===== src/rtl/dec_fpu_ctl.sv =====
// FPU issue/writeback controller: grants one of two pipes, times the op latency, holds the result
// for writeback. Define RV_FPU_RR_ARB_EN for round-robin tie-breaking (default: i0 wins ties).
module dec_fpu_ctl #(
  parameter int unsigned LAT_W = 4
) (
  input  logic             clk,
  input  logic             rst_l,
  input  logic             i0_fpu_req,
  input  logic [3:0]       i0_fpu_op,
  input  logic [LAT_W-1:0] i0_fpu_lat,
  input  logic [4:0]       i0_fpu_rd,
  input  logic             i1_fpu_req,
  input  logic [3:0]       i1_fpu_op,
  input  logic [LAT_W-1:0] i1_fpu_lat,
  input  logic [4:0]       i1_fpu_rd,
  input  logic             flush,
  input  logic             wb_ready,
  output logic             i0_grant,
  output logic             i1_grant,
  output logic             fpu_issue_valid,
  output logic [3:0]       fpu_issue_op,
  output logic             fpu_busy,
  output logic             fpu_wb_valid,
  output logic [4:0]       fpu_wb_rd,
  output logic             fpu_wb_pipe,
  output logic             i0_rd_hazard,
  output logic             i1_rd_hazard
);

  typedef enum logic [1:0] {StIdle, StExec, StWb} state_e;

  state_e           state_q, state_d;
  logic [LAT_W-1:0] cnt_q, cnt_d;
  logic [3:0]       op_q, op_d;
  logic [4:0]       rd_q, rd_d;
  logic             pipe_q, pipe_d;
  logic             issue_q, issue_d;

  logic             can_grant;
  logic             sel_i1;
  logic             any_grant;
  logic [3:0]       g_op;
  logic [4:0]       g_rd;
  logic [LAT_W-1:0] g_lat;
  logic [LAT_W-1:0] g_cnt;

  // Reset gating keeps grants low while rst_l is asserted, even with requests pending.
  assign can_grant = rst_l && !flush &&
                     ((state_q == StIdle) || ((state_q == StWb) && wb_ready));

`ifdef RV_FPU_RR_ARB_EN
  logic rr_q, rr_d;
  // rr_q=1 prefers i1 on a tie.
  assign sel_i1 = i1_fpu_req && (!i0_fpu_req || rr_q);
`else
  assign sel_i1 = i1_fpu_req && !i0_fpu_req;
`endif

  assign i1_grant  = can_grant && sel_i1;
  assign i0_grant  = can_grant && i0_fpu_req && !sel_i1;
  assign any_grant = i0_grant || i1_grant;

  assign g_op  = sel_i1 ? i1_fpu_op  : i0_fpu_op;
  assign g_rd  = sel_i1 ? i1_fpu_rd  : i0_fpu_rd;
  assign g_lat = sel_i1 ? i1_fpu_lat : i0_fpu_lat;
  // Zero latency behaves as one cycle.
  assign g_cnt = (g_lat == '0) ? '0 : g_lat - LAT_W'(1);

  always_comb begin
    state_d = state_q;
    cnt_d   = cnt_q;
    op_d    = op_q;
    rd_d    = rd_q;
    pipe_d  = pipe_q;
    issue_d = any_grant;
`ifdef RV_FPU_RR_ARB_EN
    rr_d    = rr_q;
    if (any_grant) rr_d = !sel_i1;
`endif
    if (flush) begin
      state_d = StIdle;
    end else begin
      unique case (state_q)
        StIdle: begin
          if (any_grant) state_d = StExec;
        end
        StExec: begin
          if (cnt_q == '0) state_d = StWb;
          else             cnt_d   = cnt_q - LAT_W'(1);
        end
        StWb: begin
          if (wb_ready) state_d = any_grant ? StExec : StIdle;
        end
        default: state_d = StIdle;
      endcase
      if (any_grant) begin
        cnt_d  = g_cnt;
        op_d   = g_op;
        rd_d   = g_rd;
        pipe_d = sel_i1;
      end
    end
  end

  always_ff @(posedge clk or negedge rst_l) begin
    if (!rst_l) begin
      state_q <= StIdle;
      cnt_q   <= '0;
      op_q    <= '0;
      rd_q    <= '0;
      pipe_q  <= 1'b0;
      issue_q <= 1'b0;
`ifdef RV_FPU_RR_ARB_EN
      rr_q    <= 1'b0;
`endif
    end else begin
      state_q <= state_d;
      cnt_q   <= cnt_d;
      op_q    <= op_d;
      rd_q    <= rd_d;
      pipe_q  <= pipe_d;
      issue_q <= issue_d;
`ifdef RV_FPU_RR_ARB_EN
      rr_q    <= rr_d;
`endif
    end
  end

  assign fpu_busy        = (state_q != StIdle);
  assign fpu_wb_valid    = (state_q == StWb);
  assign fpu_issue_valid = issue_q;
  assign fpu_issue_op    = op_q;
  assign fpu_wb_rd       = rd_q;
  assign fpu_wb_pipe     = pipe_q;
  assign i0_rd_hazard    = i0_fpu_req && fpu_busy && (i0_fpu_rd == rd_q);
  assign i1_rd_hazard    = i1_fpu_req && fpu_busy && (i1_fpu_rd == rd_q);

`ifndef SYNTHESIS
  a_grant_onehot: assert property (@(posedge clk) disable iff (!rst_l)
    !(i0_grant && i1_grant));
  a_no_grant_on_flush: assert property (@(posedge clk) disable iff (!rst_l)
    flush |-> !(i0_grant || i1_grant));
`endif

endmodule

===== config.mk =====
export PLATFORM = asap7
export DESIGN_NAME = dec_fpu_ctl
export DESIGN_NICKNAME = d
export VERILOG_FILES = /design/src/rtl/dec_fpu_ctl.sv
export SDC_FILE = /design/constraint.sdc
export NUM_CORES = 1
export LEC_CHECK = 0
export ABC_AREA = 1
export BUFFER_PORTS_ARGS = -buffer_cell BUFx3_ASAP7_75t_R
export CAP_MARGIN = 20
export CORE_MARGIN = 1
export CORE_UTILIZATION = 52
export CORNER = TC
export DETAILED_ROUTE_END_ITERATION = 7
export PLACE_DENSITY = 0.92
export SYNTH_ARGS = -nofsm -noshare
export SYNTH_HDL_FRONTEND = slang
export SYNTH_SLANG_ARGS = --single-unit

===== constraint.sdc =====
# times in ps, capacitances in fF
create_clock -name clk -period 320 [get_ports clk]
set_clock_uncertainty 15 [all_clocks]
set_input_delay 32 -clock clk [delete_from_list [all_inputs] [get_ports clk]]
set_output_delay 32 -clock clk [all_outputs]
set_load 0.5 [all_outputs]

==> results.sh, run 1 <==
export IMPL_status="completed"
export IMPL_worstPathCellList="AND2x2 > INVx2 > AND3x1 > AND5x1 > BUFx3"
export IMPL_required_ps=273
export IMPL_drive_gt1_share_pct=40.77
export IMPL_drt_wirelength_per_cell_um=1.477
export IMPL_core_um2=36.89
export IMPL_yosys_register_bits=17
export IMPL_cts_root_buffer="BUFx2"
export IMPL_cts_buffers=3
export IMPL_power_density_nw_per_um2=12710
export IMPL_worstMarginPinSlew_ps=96.97
export IMPL_ant_nets=0
export IMPL_cts_buffer_depth=2
export IMPL_route_detailed_drc=0
export IMPL_netlist_area_um2=20.50
export IMPL_min_path_cells=3
export IMPL_cp_max_fo=4
export IMPL_p_sw_share_pct=36.81
export IMPL_syn_inst=163
export IMPL_ios=49
export IMPL_drv_slew=0
export IMPL_grt_pass1_vias=1578
export IMPL_r2r_start="state_q[1]$_DFFE_PN0P_"
export IMPL_finalCriticalPeriod_ps=299.3
export IMPL_crit_type="reg -> out"
export IMPL_die_height_um=8.278
export IMPL_port_buffers=48
export IMPL_fill_cells=199
export IMPL_dp_hpwl_um=336
export IMPL_reg2reg_to="fpu_wb_rd[0]$_DFFE_PN0P_"
export IMPL_min_from="i0_fpu_op[2]"
export IMPL_power_frac_comb_pct=53.3
export IMPL_worstPathArrival_ps=252
export IMPL_synthFlopType="DFFASRHQNx1"
export IMPL_start_util_pct=55.57
export IMPL_die_area_um2=68.53
export IMPL_clkTransAtPathRegs_ps=32
export IMPL_whs_endpoint="fpu_issue_op[2]$_DFFE_PN0P_"
export IMPL_slowest_delay_ps=76
export IMPL_place_ws_ps=48.96
export IMPL_p_int_mw=0.2185
export IMPL_avgSynthCellArea_um2=0.1258
export IMPL_cts_tree="built"
export IMPL_postCtsResizedCells=0
export IMPL_grt_max_degree=20
export IMPL_hold_viol_final=0
export IMPL_max_freq_ghz=3.341
export IMPL_holdCritPathClass="in -> reg"
export IMPL_chipWidth_um=8.278
export IMPL_ir_worst_vdd_uv=3429
export IMPL_clock_sinks=17
export IMPL_viasPerCell=5.704
export IMPL_period_share_pct=93.53
export IMPL_firstDrtPassIters=2
export IMPL_grt_pass1_wl_um=672
export IMPL_routed_via_count=1580
export IMPL_switchingPower_mw=0.1272
export IMPL_clockPowerShare_pct=12.8
export IMPL_place_gp_congestion=0.4841
export IMPL_rows=22
export IMPL_diodes=0
export IMPL_h_tree_depth=1
export IMPL_track_usage_pct=7.779
export IMPL_synthToLayoutAreaGrowth_pct=32.72
export IMPL_insertion_delay_ps=46
export IMPL_seq_power_share_pct=33.9
export IMPL_slowest_stage="DFFASRHQNx1"
export IMPL_worstSetupEndpointType="primary output"
export IMPL_reg2reg_depth=6
export IMPL_drt_total_wl_um=409
export IMPL_drt_iter0_drc=47
export IMPL_rsz0062_at_grt="false"
export IMPL_final_net_count=266
export IMPL_ys_warn_count=1
export IMPL_fin_tns_setup_ps=0
export IMPL_synthArstFlopShare_pct=100.0
export IMPL_leakage_nw=20.07
export IMPL_grt_overflow=0
export IMPL_slew_headroom_pct=69.70
export IMPL_r2r_slack_ps=51
export IMPL_post_route_util_pct=73.75
export IMPL_ys_seq_area_share_pct=31.44
export IMPL_cp_start_kind="flip-flop"
export IMPL_maxCapViolCount=0
export IMPL_synth_cell_types=28
export IMPL_finalSetupViolations=0
export IMPL_setup_ws_ps=20.70
## worst max-delay path, delay by kind of cell, from the launching register on
family                 cells  cell delay (ps)
AND/OR/NAND/NOR            3               97
buffers and inverters      2               32
flip-flops                 1               76
## power groups by stage
stage / Combinational, mW / Sequential [mW] / Clock, mW
floorplan: 0.129 / 0.119 / 0
global placement: 0.173 / 0.122 / 0
detailed placement: 0.175 / 0.122 / 0
CTS: 0.176 / 0.120 / 0.0440
global route: 0.193 / 0.119 / 0.0463
finish: 0.184 / 0.117 / 0.0441
## cells in the final DEF, fill, tap and decap left out
| cell type | n |
|---|---|
| OR3x1 | 1 |
| AND4x1 | 2 |
| AND2x2 | 3 |
| BUFx6f | 1 |
| NAND2x1 | 15 |
| BUFx2 | 6 |
| NAND3x2 | 1 |
| TIEHIx1 | 17 |
| BUFx10 | 1 |
| XNOR2x2 | 2 |
| INVx1 | 22 |
| BUFx3 | 51 |
| NAND3x1 | 2 |
| DFFASRHQNx1 | 17 |
| AND3x1 | 13 |
| AOI21x1 | 9 |
| INVx3 | 2 |
| AO21x1 | 14 |
| NOR2x2 | 3 |
| AOI211x1 | 1 |
| INVx2 | 2 |
| AO21x2 | 8 |
| OAI21x1 | 7 |
| AND5x1 | 1 |
| XOR2x2 | 8 |
| NAND2x2 | 5 |
| INVx4 | 1 |
| OA21x2 | 1 |
| NOR2x1 | 17 |
## per-stage QoR
step	area [um^2]	power, mW	hold WS [ps]	std cells
finish	27.21	0.3457	3.916	277
global route	27.21	0.3578	1.735	277
CTS	26.94	0.3409	3.972	274
detailed placement	26.30	0.2976	22.36	267
global placement	26.30	0.2946	22.63	267
floorplan	21.20	0.2474	-4.163	179
## layout make-up
type                            instances  area [um^2]  area share [%]
Multi-Input combinational cell        113        12.17           44.75
Inverter                               27        1.312           4.823
Timing Repair Buffer                   55        4.826           17.74
Tie cell                               17       0.7436           2.733
Sequential cell                        17        6.444           23.69
Tap cell                               44        1.283           4.716
Clock buffer                            4       0.4228           1.554
## logic make-up after synthesis
logic type | share of synthesized area, %
AND/OR/NAND/NOR | 31.15
AO/OA/AOI/OAI | 20.41
buffers and inverters | 8.962
flip-flops | 31.44
XOR/XNOR | 7.824
other | 0.2134
## cells in the mapped netlist (2+ instances only)
master	count	area, um^2
INVx3	2	0.1458
NAND2x2	5	0.7290
AO21x1	14	1.225
NOR2x2	3	0.4374
XNOR2x2	2	0.3208
AND3x1	13	1.137
AOI21x1	9	1.050
DFFASRHQNx1	17	6.444
NAND2x1	15	1.312
INVx2	2	0.1166
AND4x1	2	0.2041
AO21x2	8	0.8165
NOR2x1	17	1.487
BUFx6f	2	0.2916
NAND3x1	2	0.3208
AND2x2	3	0.2624
INVx1	22	0.9623
OAI21x1	7	0.8165
BUFx2	2	0.1458
XOR2x2	8	1.283
## state kept, by name (all words and copies together) (netlist names)
register,cells
state_q,2
fpu_issue_valid,1
fpu_issue_op,4
fpu_wb_pipe,1
fpu_wb_rd,5
cnt_q,4
## metal layers
metal | track usage, % | wire (um) | vias up
M4 | 3.010 | 44 | 34
M6 | 0 | 0 | 0
M3 | 16.10 | 199 | 95
M7 | 0 | 0 | -
M5 | 3.479 | 29 | 0
M1 | - | - | 643
M2 | 15.29 | 135 | 808
## repair_timing
action | in CTS | in global routing
setup buffers | 0 | 3
hold buffers | 3 | 0
setup endpoints to repair | 0 | 2
endpoints found under the hold margin | 18 | 0
## worst max path at each step
| stage | start | end | slack (ps) |
|---|---|---|---|
| after floorplan | state_q[1]$_DFFE_PN0P_ | cnt_q[0]$_DFFE_PN0P_ | 69 |
| after global placement | i0_fpu_req | cnt_q[0]$_DFFE_PN0P_ | 50 |
| after detailed placement | i0_fpu_req | cnt_q[0]$_DFFE_PN0P_ | 49 |
| after CTS | state_q[1]$_DFFE_PN0P_ | i0_rd_hazard | 2 |
| after global routing | state_q[1]$_DFFE_PN0P_ | i0_rd_hazard | 15 |
| final | state_q[1]$_DFFE_PN0P_ | i0_rd_hazard | 21 |
Note: power is estimated with default switching activity, not from simulation.
==> run 2, diff against run 1 <==
Settings changed: CORE_UTILIZATION 52 to 56, PLACE_DENSITY 0.92 to 0.95.
Clock period 320 ps to 350 ps, I/O delays scaled along.
==> run 2 against run 1 <==
Sequential cell count stayed put. Via count is 3.4% lower. Largest power group unchanged. Combinational power is 12% lower. Cell area is 1.3% lower. Largest cell class unchanged. Critical path type unchanged. Power is 13% lower.
==> results.sh, run 2 (synthesized netlist as in run 1, its figures left out) <==
export IMPL_clkTransAtPathRegs_ps=30
export IMPL_worstPathArrival_ps=269
export IMPL_hold_viol_final=0
export IMPL_cts_tree="built"
export IMPL_holdCritPathClass="in -> reg"
export IMPL_track_usage_pct=8.139
export IMPL_cp_max_fo=6
export IMPL_port_buffers=48
export IMPL_insertion_delay_ps=45
export IMPL_cp_start_kind="flip-flop"
export IMPL_finalSetupViolations=0
export IMPL_h_tree_depth=1
export IMPL_grt_pass1_wl_um=690
export IMPL_start_util_pct=57.57
export IMPL_finalPower_mw=0.2994
export IMPL_drt_total_wl_um=401
export IMPL_cts_root_buffer="BUFx2"
export IMPL_max_freq_ghz=3.133
export IMPL_largest_reg_flops=5
export IMPL_route_detailed_drc=0
export IMPL_viasPerCell=5.553
export IMPL_drive_gt1_share_pct=40.26
export IMPL_post_route_util_pct=75.39
export IMPL_status="completed"
export IMPL_rows=22
export IMPL_place_area_um2=26.33
export IMPL_grt_overflow=0
export IMPL_clock_sinks=17
export IMPL_leakage_nw=19.43
export IMPL_cts_buffer_depth=2
export IMPL_required_ps=300
export IMPL_diodes=0
export IMPL_worstPathCellList="AND2x2 > INVx2 > AND3x1 > AND5x1 > BUFx3"
export IMPL_slowest_delay_ps=90
export IMPL_critical_path_top_delay_family="simple AND/OR/NAND/NOR gates"
export IMPL_worstSetupEndpointType="primary output"
export IMPL_crit_type="reg -> out"
export IMPL_routed_via_count=1527
export IMPL_die_area_um2=64.80
export IMPL_die_height_um=8.050
export IMPL_post_cts_setup_buffer_count=0
export IMPL_finalCriticalPeriod_ps=319.2
export IMPL_cts_buffers=3
export IMPL_core_um2=35.60
export IMPL_place_inst=268
export IMPL_chipWidth_um=8.050
export IMPL_grt_pass1_vias=1602
export IMPL_layoutNonFillerInstCount=275
export IMPL_drt_wirelength_per_cell_um=1.458
export IMPL_firstDrtPassIters=2
export IMPL_place_gp_congestion=0.4916
export IMPL_mostFrequentLayoutCell="BUFx3"
export IMPL_ant_nets=0
export IMPL_fin_tns_setup_ps=0
export IMPL_ir_worst_vdd_uv=3271
export IMPL_maxCapViolCount=0
export IMPL_rsz0062_at_grt="false"
export IMPL_ios=49
export IMPL_worstMarginPinSlew_ps=87.89
export IMPL_drt_iter0_drc=6
export IMPL_period_share_pct=91.20
export IMPL_slowest_stage="DFFASRHQNx1"
export IMPL_layout_common_cells="BUFx3 (50), INVx1 (22), NOR2x1 (17), DFFASRHQNx1 (17), TIEHIx1 (17)"
export IMPL_slew_headroom_pct=72.53
export IMPL_drv_slew=0
export IMPL_power_density_nw_per_um2=11160
export IMPL_crit_buf_inv=2
export IMPL_synthToLayoutAreaGrowth_pct=30.94
export IMPL_final_net_count=264
export IMPL_fin_area_um2=26.84
export IMPL_grt_max_degree=18
export IMPL_dp_hpwl_um=328.2
## run 2: cell count changes in the layout (fill, tap and decap cells not counted), sizes merged
| cell | before | now |
|---|---|---|
| BUF | 59 | 57 |
## run 2: metrics by stage
step           setup WS (ps)  hold WS (ps)
6_report               30.79         9.015
3_3_place_gp           83.72         25.91
3_5_place_dp           78.13         26.41
5_1_grt                22.87         8.163
2_1_floorplan          99.38        -1.163
4_1_cts                28.74         8.327
## run 2: final cells by class
class                      count  area [um^2]
clock buffer                   4       0.2916
fill                         176        8.763
inverter                      27        1.312
multi-input combinational    113        12.17
sequential                    17        6.444
tap                           44        1.283
tie                           17       0.7436
timing repair buffer          53        4.593
## run 2: path summary, 6_finish.rpt
| check | from | to | slack, ps | cells past startpoint |
|---|---|---|---|---|
| worst min-delay path | i0_fpu_op[2] | fpu_issue_op[2]$_DFFE_PN0P_ | 9 | 3 |
| worst max-delay path | state_q[1]$_DFFE_PN0P_ | i0_rd_hazard | 31 | 5 |
| max in group asynchronous | rst_l | cnt_q[3]$_DFFE_PN0P_ | 281 | 3 |
| worst min register to register | fpu_wb_pipe$_DFFE_PN0P_ | fpu_wb_pipe$_DFFE_PN0P_ | 55 | 2 |
| worst max register to register | state_q[1]$_DFFE_PN0P_ | cnt_q[2]$_DFFE_PN0P_ | 87 | 6 |
| min in group asynchronous | rst_l | fpu_issue_op[1]$_DFFE_PN0P_ | 15 | 3 |
## run 2: what timing repair did
item / CTS / global route
hold buffers: 3 / 0
hold endpoints to repair: 18 / 0
gates resized for setup: 0 / 0
## run 2: report_power, final
group          switching [mW]  internal (mW)
clock network          0.0179         0.0117
registers              0.0259         0.0834
logic                  0.0690         0.0916
total                   0.113          0.187
## run 2: worst min-delay path: cells and delay by family
kind / cells / cell delay, ps
buffers and inverters: 1 / 14
AO/OA/AOI/OAI: 2 / 37
## run 2: routing by layer
metal | wire, um | vias to the layer above | share of wire, % | GRT usage (%)
M7 | 0 | - | 0 | 0
M6 | 0 | 0 | 0 | 0
M5 | 17 | 0 | 4.2 | 3.305
M4 | 45 | 17 | 11 | 2.643
M3 | 197 | 101 | 49 | 16.80
M2 | 141 | 771 | 35 | 16.98
M1 | - | 638 | - | -
==> run 3, diff against run 2 <==
Settings changed: ABC_AREA 1 to 0, CORE_UTILIZATION 56 to 55.
==> run 3 against run 2 <==
Sequential power fell by 14%. Global-route usage rose by 0.63 points. Clock power rose by 32%. Fmax fell by 0.23%. First-iteration DRC count rose to 4.0 times the previous value. Synthesized cell count fell by 12%. Hold slack got worse by 8.1 ps. Setup slack got worse by 0.73 ps. Critical path type is now reg -> reg. Via count rose by 1.6%. Critical path depth rose by 1.
==> results.sh, run 3 <==
export IMPL_status="completed"
export IMPL_cts_buffer_depth=2
export IMPL_layout_common_cells="BUFx3 (49), INVx1 (19), AO21x1 (19)"
export IMPL_worstMarginPinSlew_ps=89.36
export IMPL_grt_pass1_vias=1586
export IMPL_period_share_pct=91.41
export IMPL_holdCritPathClass="in -> reg"
export IMPL_place_area_um2=24.00
export IMPL_die_height_um=7.781
export IMPL_cp_start_kind="flip-flop"
export IMPL_drt_iter0_drc=24
export IMPL_chipWidth_um=7.781
export IMPL_worstPathArrival_ps=334
export IMPL_synth_cell_types=26
export IMPL_routed_via_count=1552
export IMPL_ys_seq_area_share_pct=35.05
export IMPL_netlist_area_um2=18.39
export IMPL_leakage_nw=19.25
export IMPL_syn_inst=144
export IMPL_crit_type="reg -> reg"
export IMPL_required_ps=364
export IMPL_min_path_cells=3
export IMPL_routed_wl_m3_um=215
export IMPL_rsz0062_at_grt="false"
export IMPL_ir_worst_vdd_uv=7509
export IMPL_insertion_delay_ps=45
export IMPL_slowest_stage="DFFASRHQNx1"
export IMPL_mostFrequentLayoutCell="BUFx3"
export IMPL_fin_area_um2=24.71
export IMPL_core_um2=32.46
export IMPL_maxCapViolCount=0
export IMPL_h_tree_depth=1
export IMPL_grt_overflow=0
export IMPL_dp_hpwl_um=333.9
export IMPL_grt_max_degree=20
export IMPL_diodes=0
export IMPL_firstDrtPassIters=2
export IMPL_fin_tns_setup_ps=0
export IMPL_drt_wirelength_per_cell_um=1.613
export IMPL_hold_worst_slack_ps=0.9502
export IMPL_post_cts_setup_buffer_count=0
export IMPL_grt_pass1_wl_um=665
export IMPL_avgSynthCellArea_um2=0.1277
export IMPL_slew_headroom_pct=72.07
export IMPL_place_inst=245
export IMPL_max_freq_ghz=3.126
export IMPL_cp_max_fo=16
export IMPL_ys_warn_count=1
export IMPL_yosys_area_top_type="DFFASRHQNx1"
export IMPL_worstPathCellList="OR2x2 > AND4x2 > OAI21x1 > INVx2 > AND3x1 > OR3x1"
export IMPL_reg2reg_depth=6
export IMPL_ios=49
export IMPL_finalSetupViolations=0
export IMPL_clock_sinks=17
export IMPL_largest_reg_flops=5
export IMPL_dr_wl_m4_um=43
export IMPL_clkTransAtPathRegs_ps=31
export IMPL_cts_buffers=3
export IMPL_synth_top_cell_area_share_pct=35.05
export IMPL_synth_area_leaders="DFFASRHQNx1 (35%), XOR2x2 (10%), AO21x1 (9.0%)"
export IMPL_routedLengthm2_um=125
export IMPL_die_area_um2=60.54
export IMPL_cts_root_buffer="BUFx2"
export IMPL_slowest_delay_ps=71
export IMPL_drv_slew=0
export IMPL_synthToLayoutAreaGrowth_pct=34.42
export IMPL_track_usage_pct=8.768
export IMPL_route_detailed_drc=0
export IMPL_viasPerCell=6.134
export IMPL_netlist_top_cells_count="AO21x1 (19), INVx1 (19), AND3x1 (17), DFFASRHQNx1 (17), XOR2x2 (12)"
export IMPL_layoutNonFillerInstCount=253
export IMPL_finalCriticalPeriod_ps=319.9
export IMPL_rows=21
export IMPL_place_gp_congestion=0.5331
export IMPL_yosys_register_bits=17
export IMPL_synthArstFlopShare_pct=100.0
export IMPL_power_density_nw_per_um2=10400
export IMPL_worstSetupEndpointType="flip-flop"
export IMPL_drt_total_wl_um=408
export IMPL_ant_nets=0
export IMPL_cts_tree="built"
export IMPL_finalPower_mw=0.2571
export IMPL_port_buffers=48
export IMPL_synthFlopType="DFFASRHQNx1"
export IMPL_hold_viol_final=0
export IMPL_final_net_count=244
export IMPL_start_util_pct=56.65
export IMPL_drive_gt1_share_pct=47.39
[run 3: cell count changes after synthesis, sizes merged, moves of 4 or more]
cell,delta
AOI21,-7
OAI21,-5
OA21,+8
NAND2,-17
OR2,+13
INV,-6
XOR2,+4
AND3,+4
NOR2,-19
OR3,+5
[run 3: cells by family after synthesis]
logic type | Yosys count | synth area share [%]
compound gates | 36 | 19.90
xor+xnor | 14 | 12.21
buf+inv | 27 | 8.406
flops | 17 | 35.05
other cells | 1 | 0.2379
simple gates | 49 | 24.19
[run 3: final cells by class]
| class | instances | area [um^2] |
|---|---|---|
| fillers | 175 | 7.742 |
| well taps | 42 | 1.225 |
| tie cells | 17 | 0.7436 |
| flip-flops and latches | 17 | 6.444 |
| clock buffers | 4 | 0.4228 |
| multi-input cells | 99 | 10.35 |
| repair buffers | 53 | 4.578 |
| inverters | 21 | 0.9477 |
[run 3: worst max-delay path, delay by kind of cell, from the launching register on]
kind	cells	cell delay [ps]
flops	1	71
simple gates	4	124
buf+inv	1	52
compound gates	1	38
[run 3: final timing paths]
check	startpoint	to	slack, ps
max in group asynchronous	rst_l	state_q[0]$_DFFE_PN0P_	286
hold reg to reg	cnt_q[3]$_DFFE_PN0P_	cnt_q[3]$_DFFE_PN0P_	54
min in group asynchronous	rst_l	fpu_wb_rd[0]$_DFFE_PN0P_	8
setup reg to reg	state_q[1]$_DFFE_PN0P_	cnt_q[2]$_DFFE_PN0P_	30
setup / recovery	state_q[1]$_DFFE_PN0P_	cnt_q[2]$_DFFE_PN0P_	30
hold / removal	i0_fpu_lat[0]	cnt_q[0]$_DFFE_PN0P_	1
[run 3: what timing repair did]
action                    4_1_cts  5_1_grt
hold endpoints to repair       18        0
hold buffers                    4        0
resized for setup               0        0
[run 3: routing by layer]
| layer | GRT usage, % | part of all wire, % | vias to the layer above |
|---|---|---|---|
| M4 | 2.871 | 11 | 32 |
| M7 | 0 | 0 | - |
| M2 | 16.99 | 31 | 811 |
| M3 | 19.72 | 53 | 113 |
| M5 | 3.052 | 5.9 | 0 |
| M6 | 0 | 0 | 0 |
| M1 | - | - | 596 |
[run 3: where the power goes]
group | internal, mW | total (mW) | switching, mW
clock network | 0.0208 | 0.0390 | 0.0182
logic | 0.0767 | 0.125 | 0.0477
registers | 0.0778 | 0.0936 | 0.0158
total | 0.175 | 0.257 | 0.0817
[run 3: through the flow]
stage	utilization [%]	setup WS [ps]
after floorplan	-	91.73
after global placement	73.94	49.11
after detailed placement	73.94	40.78
after CTS	76.15	33.29
after global routing	76.15	16.27
final	76.15	30.06
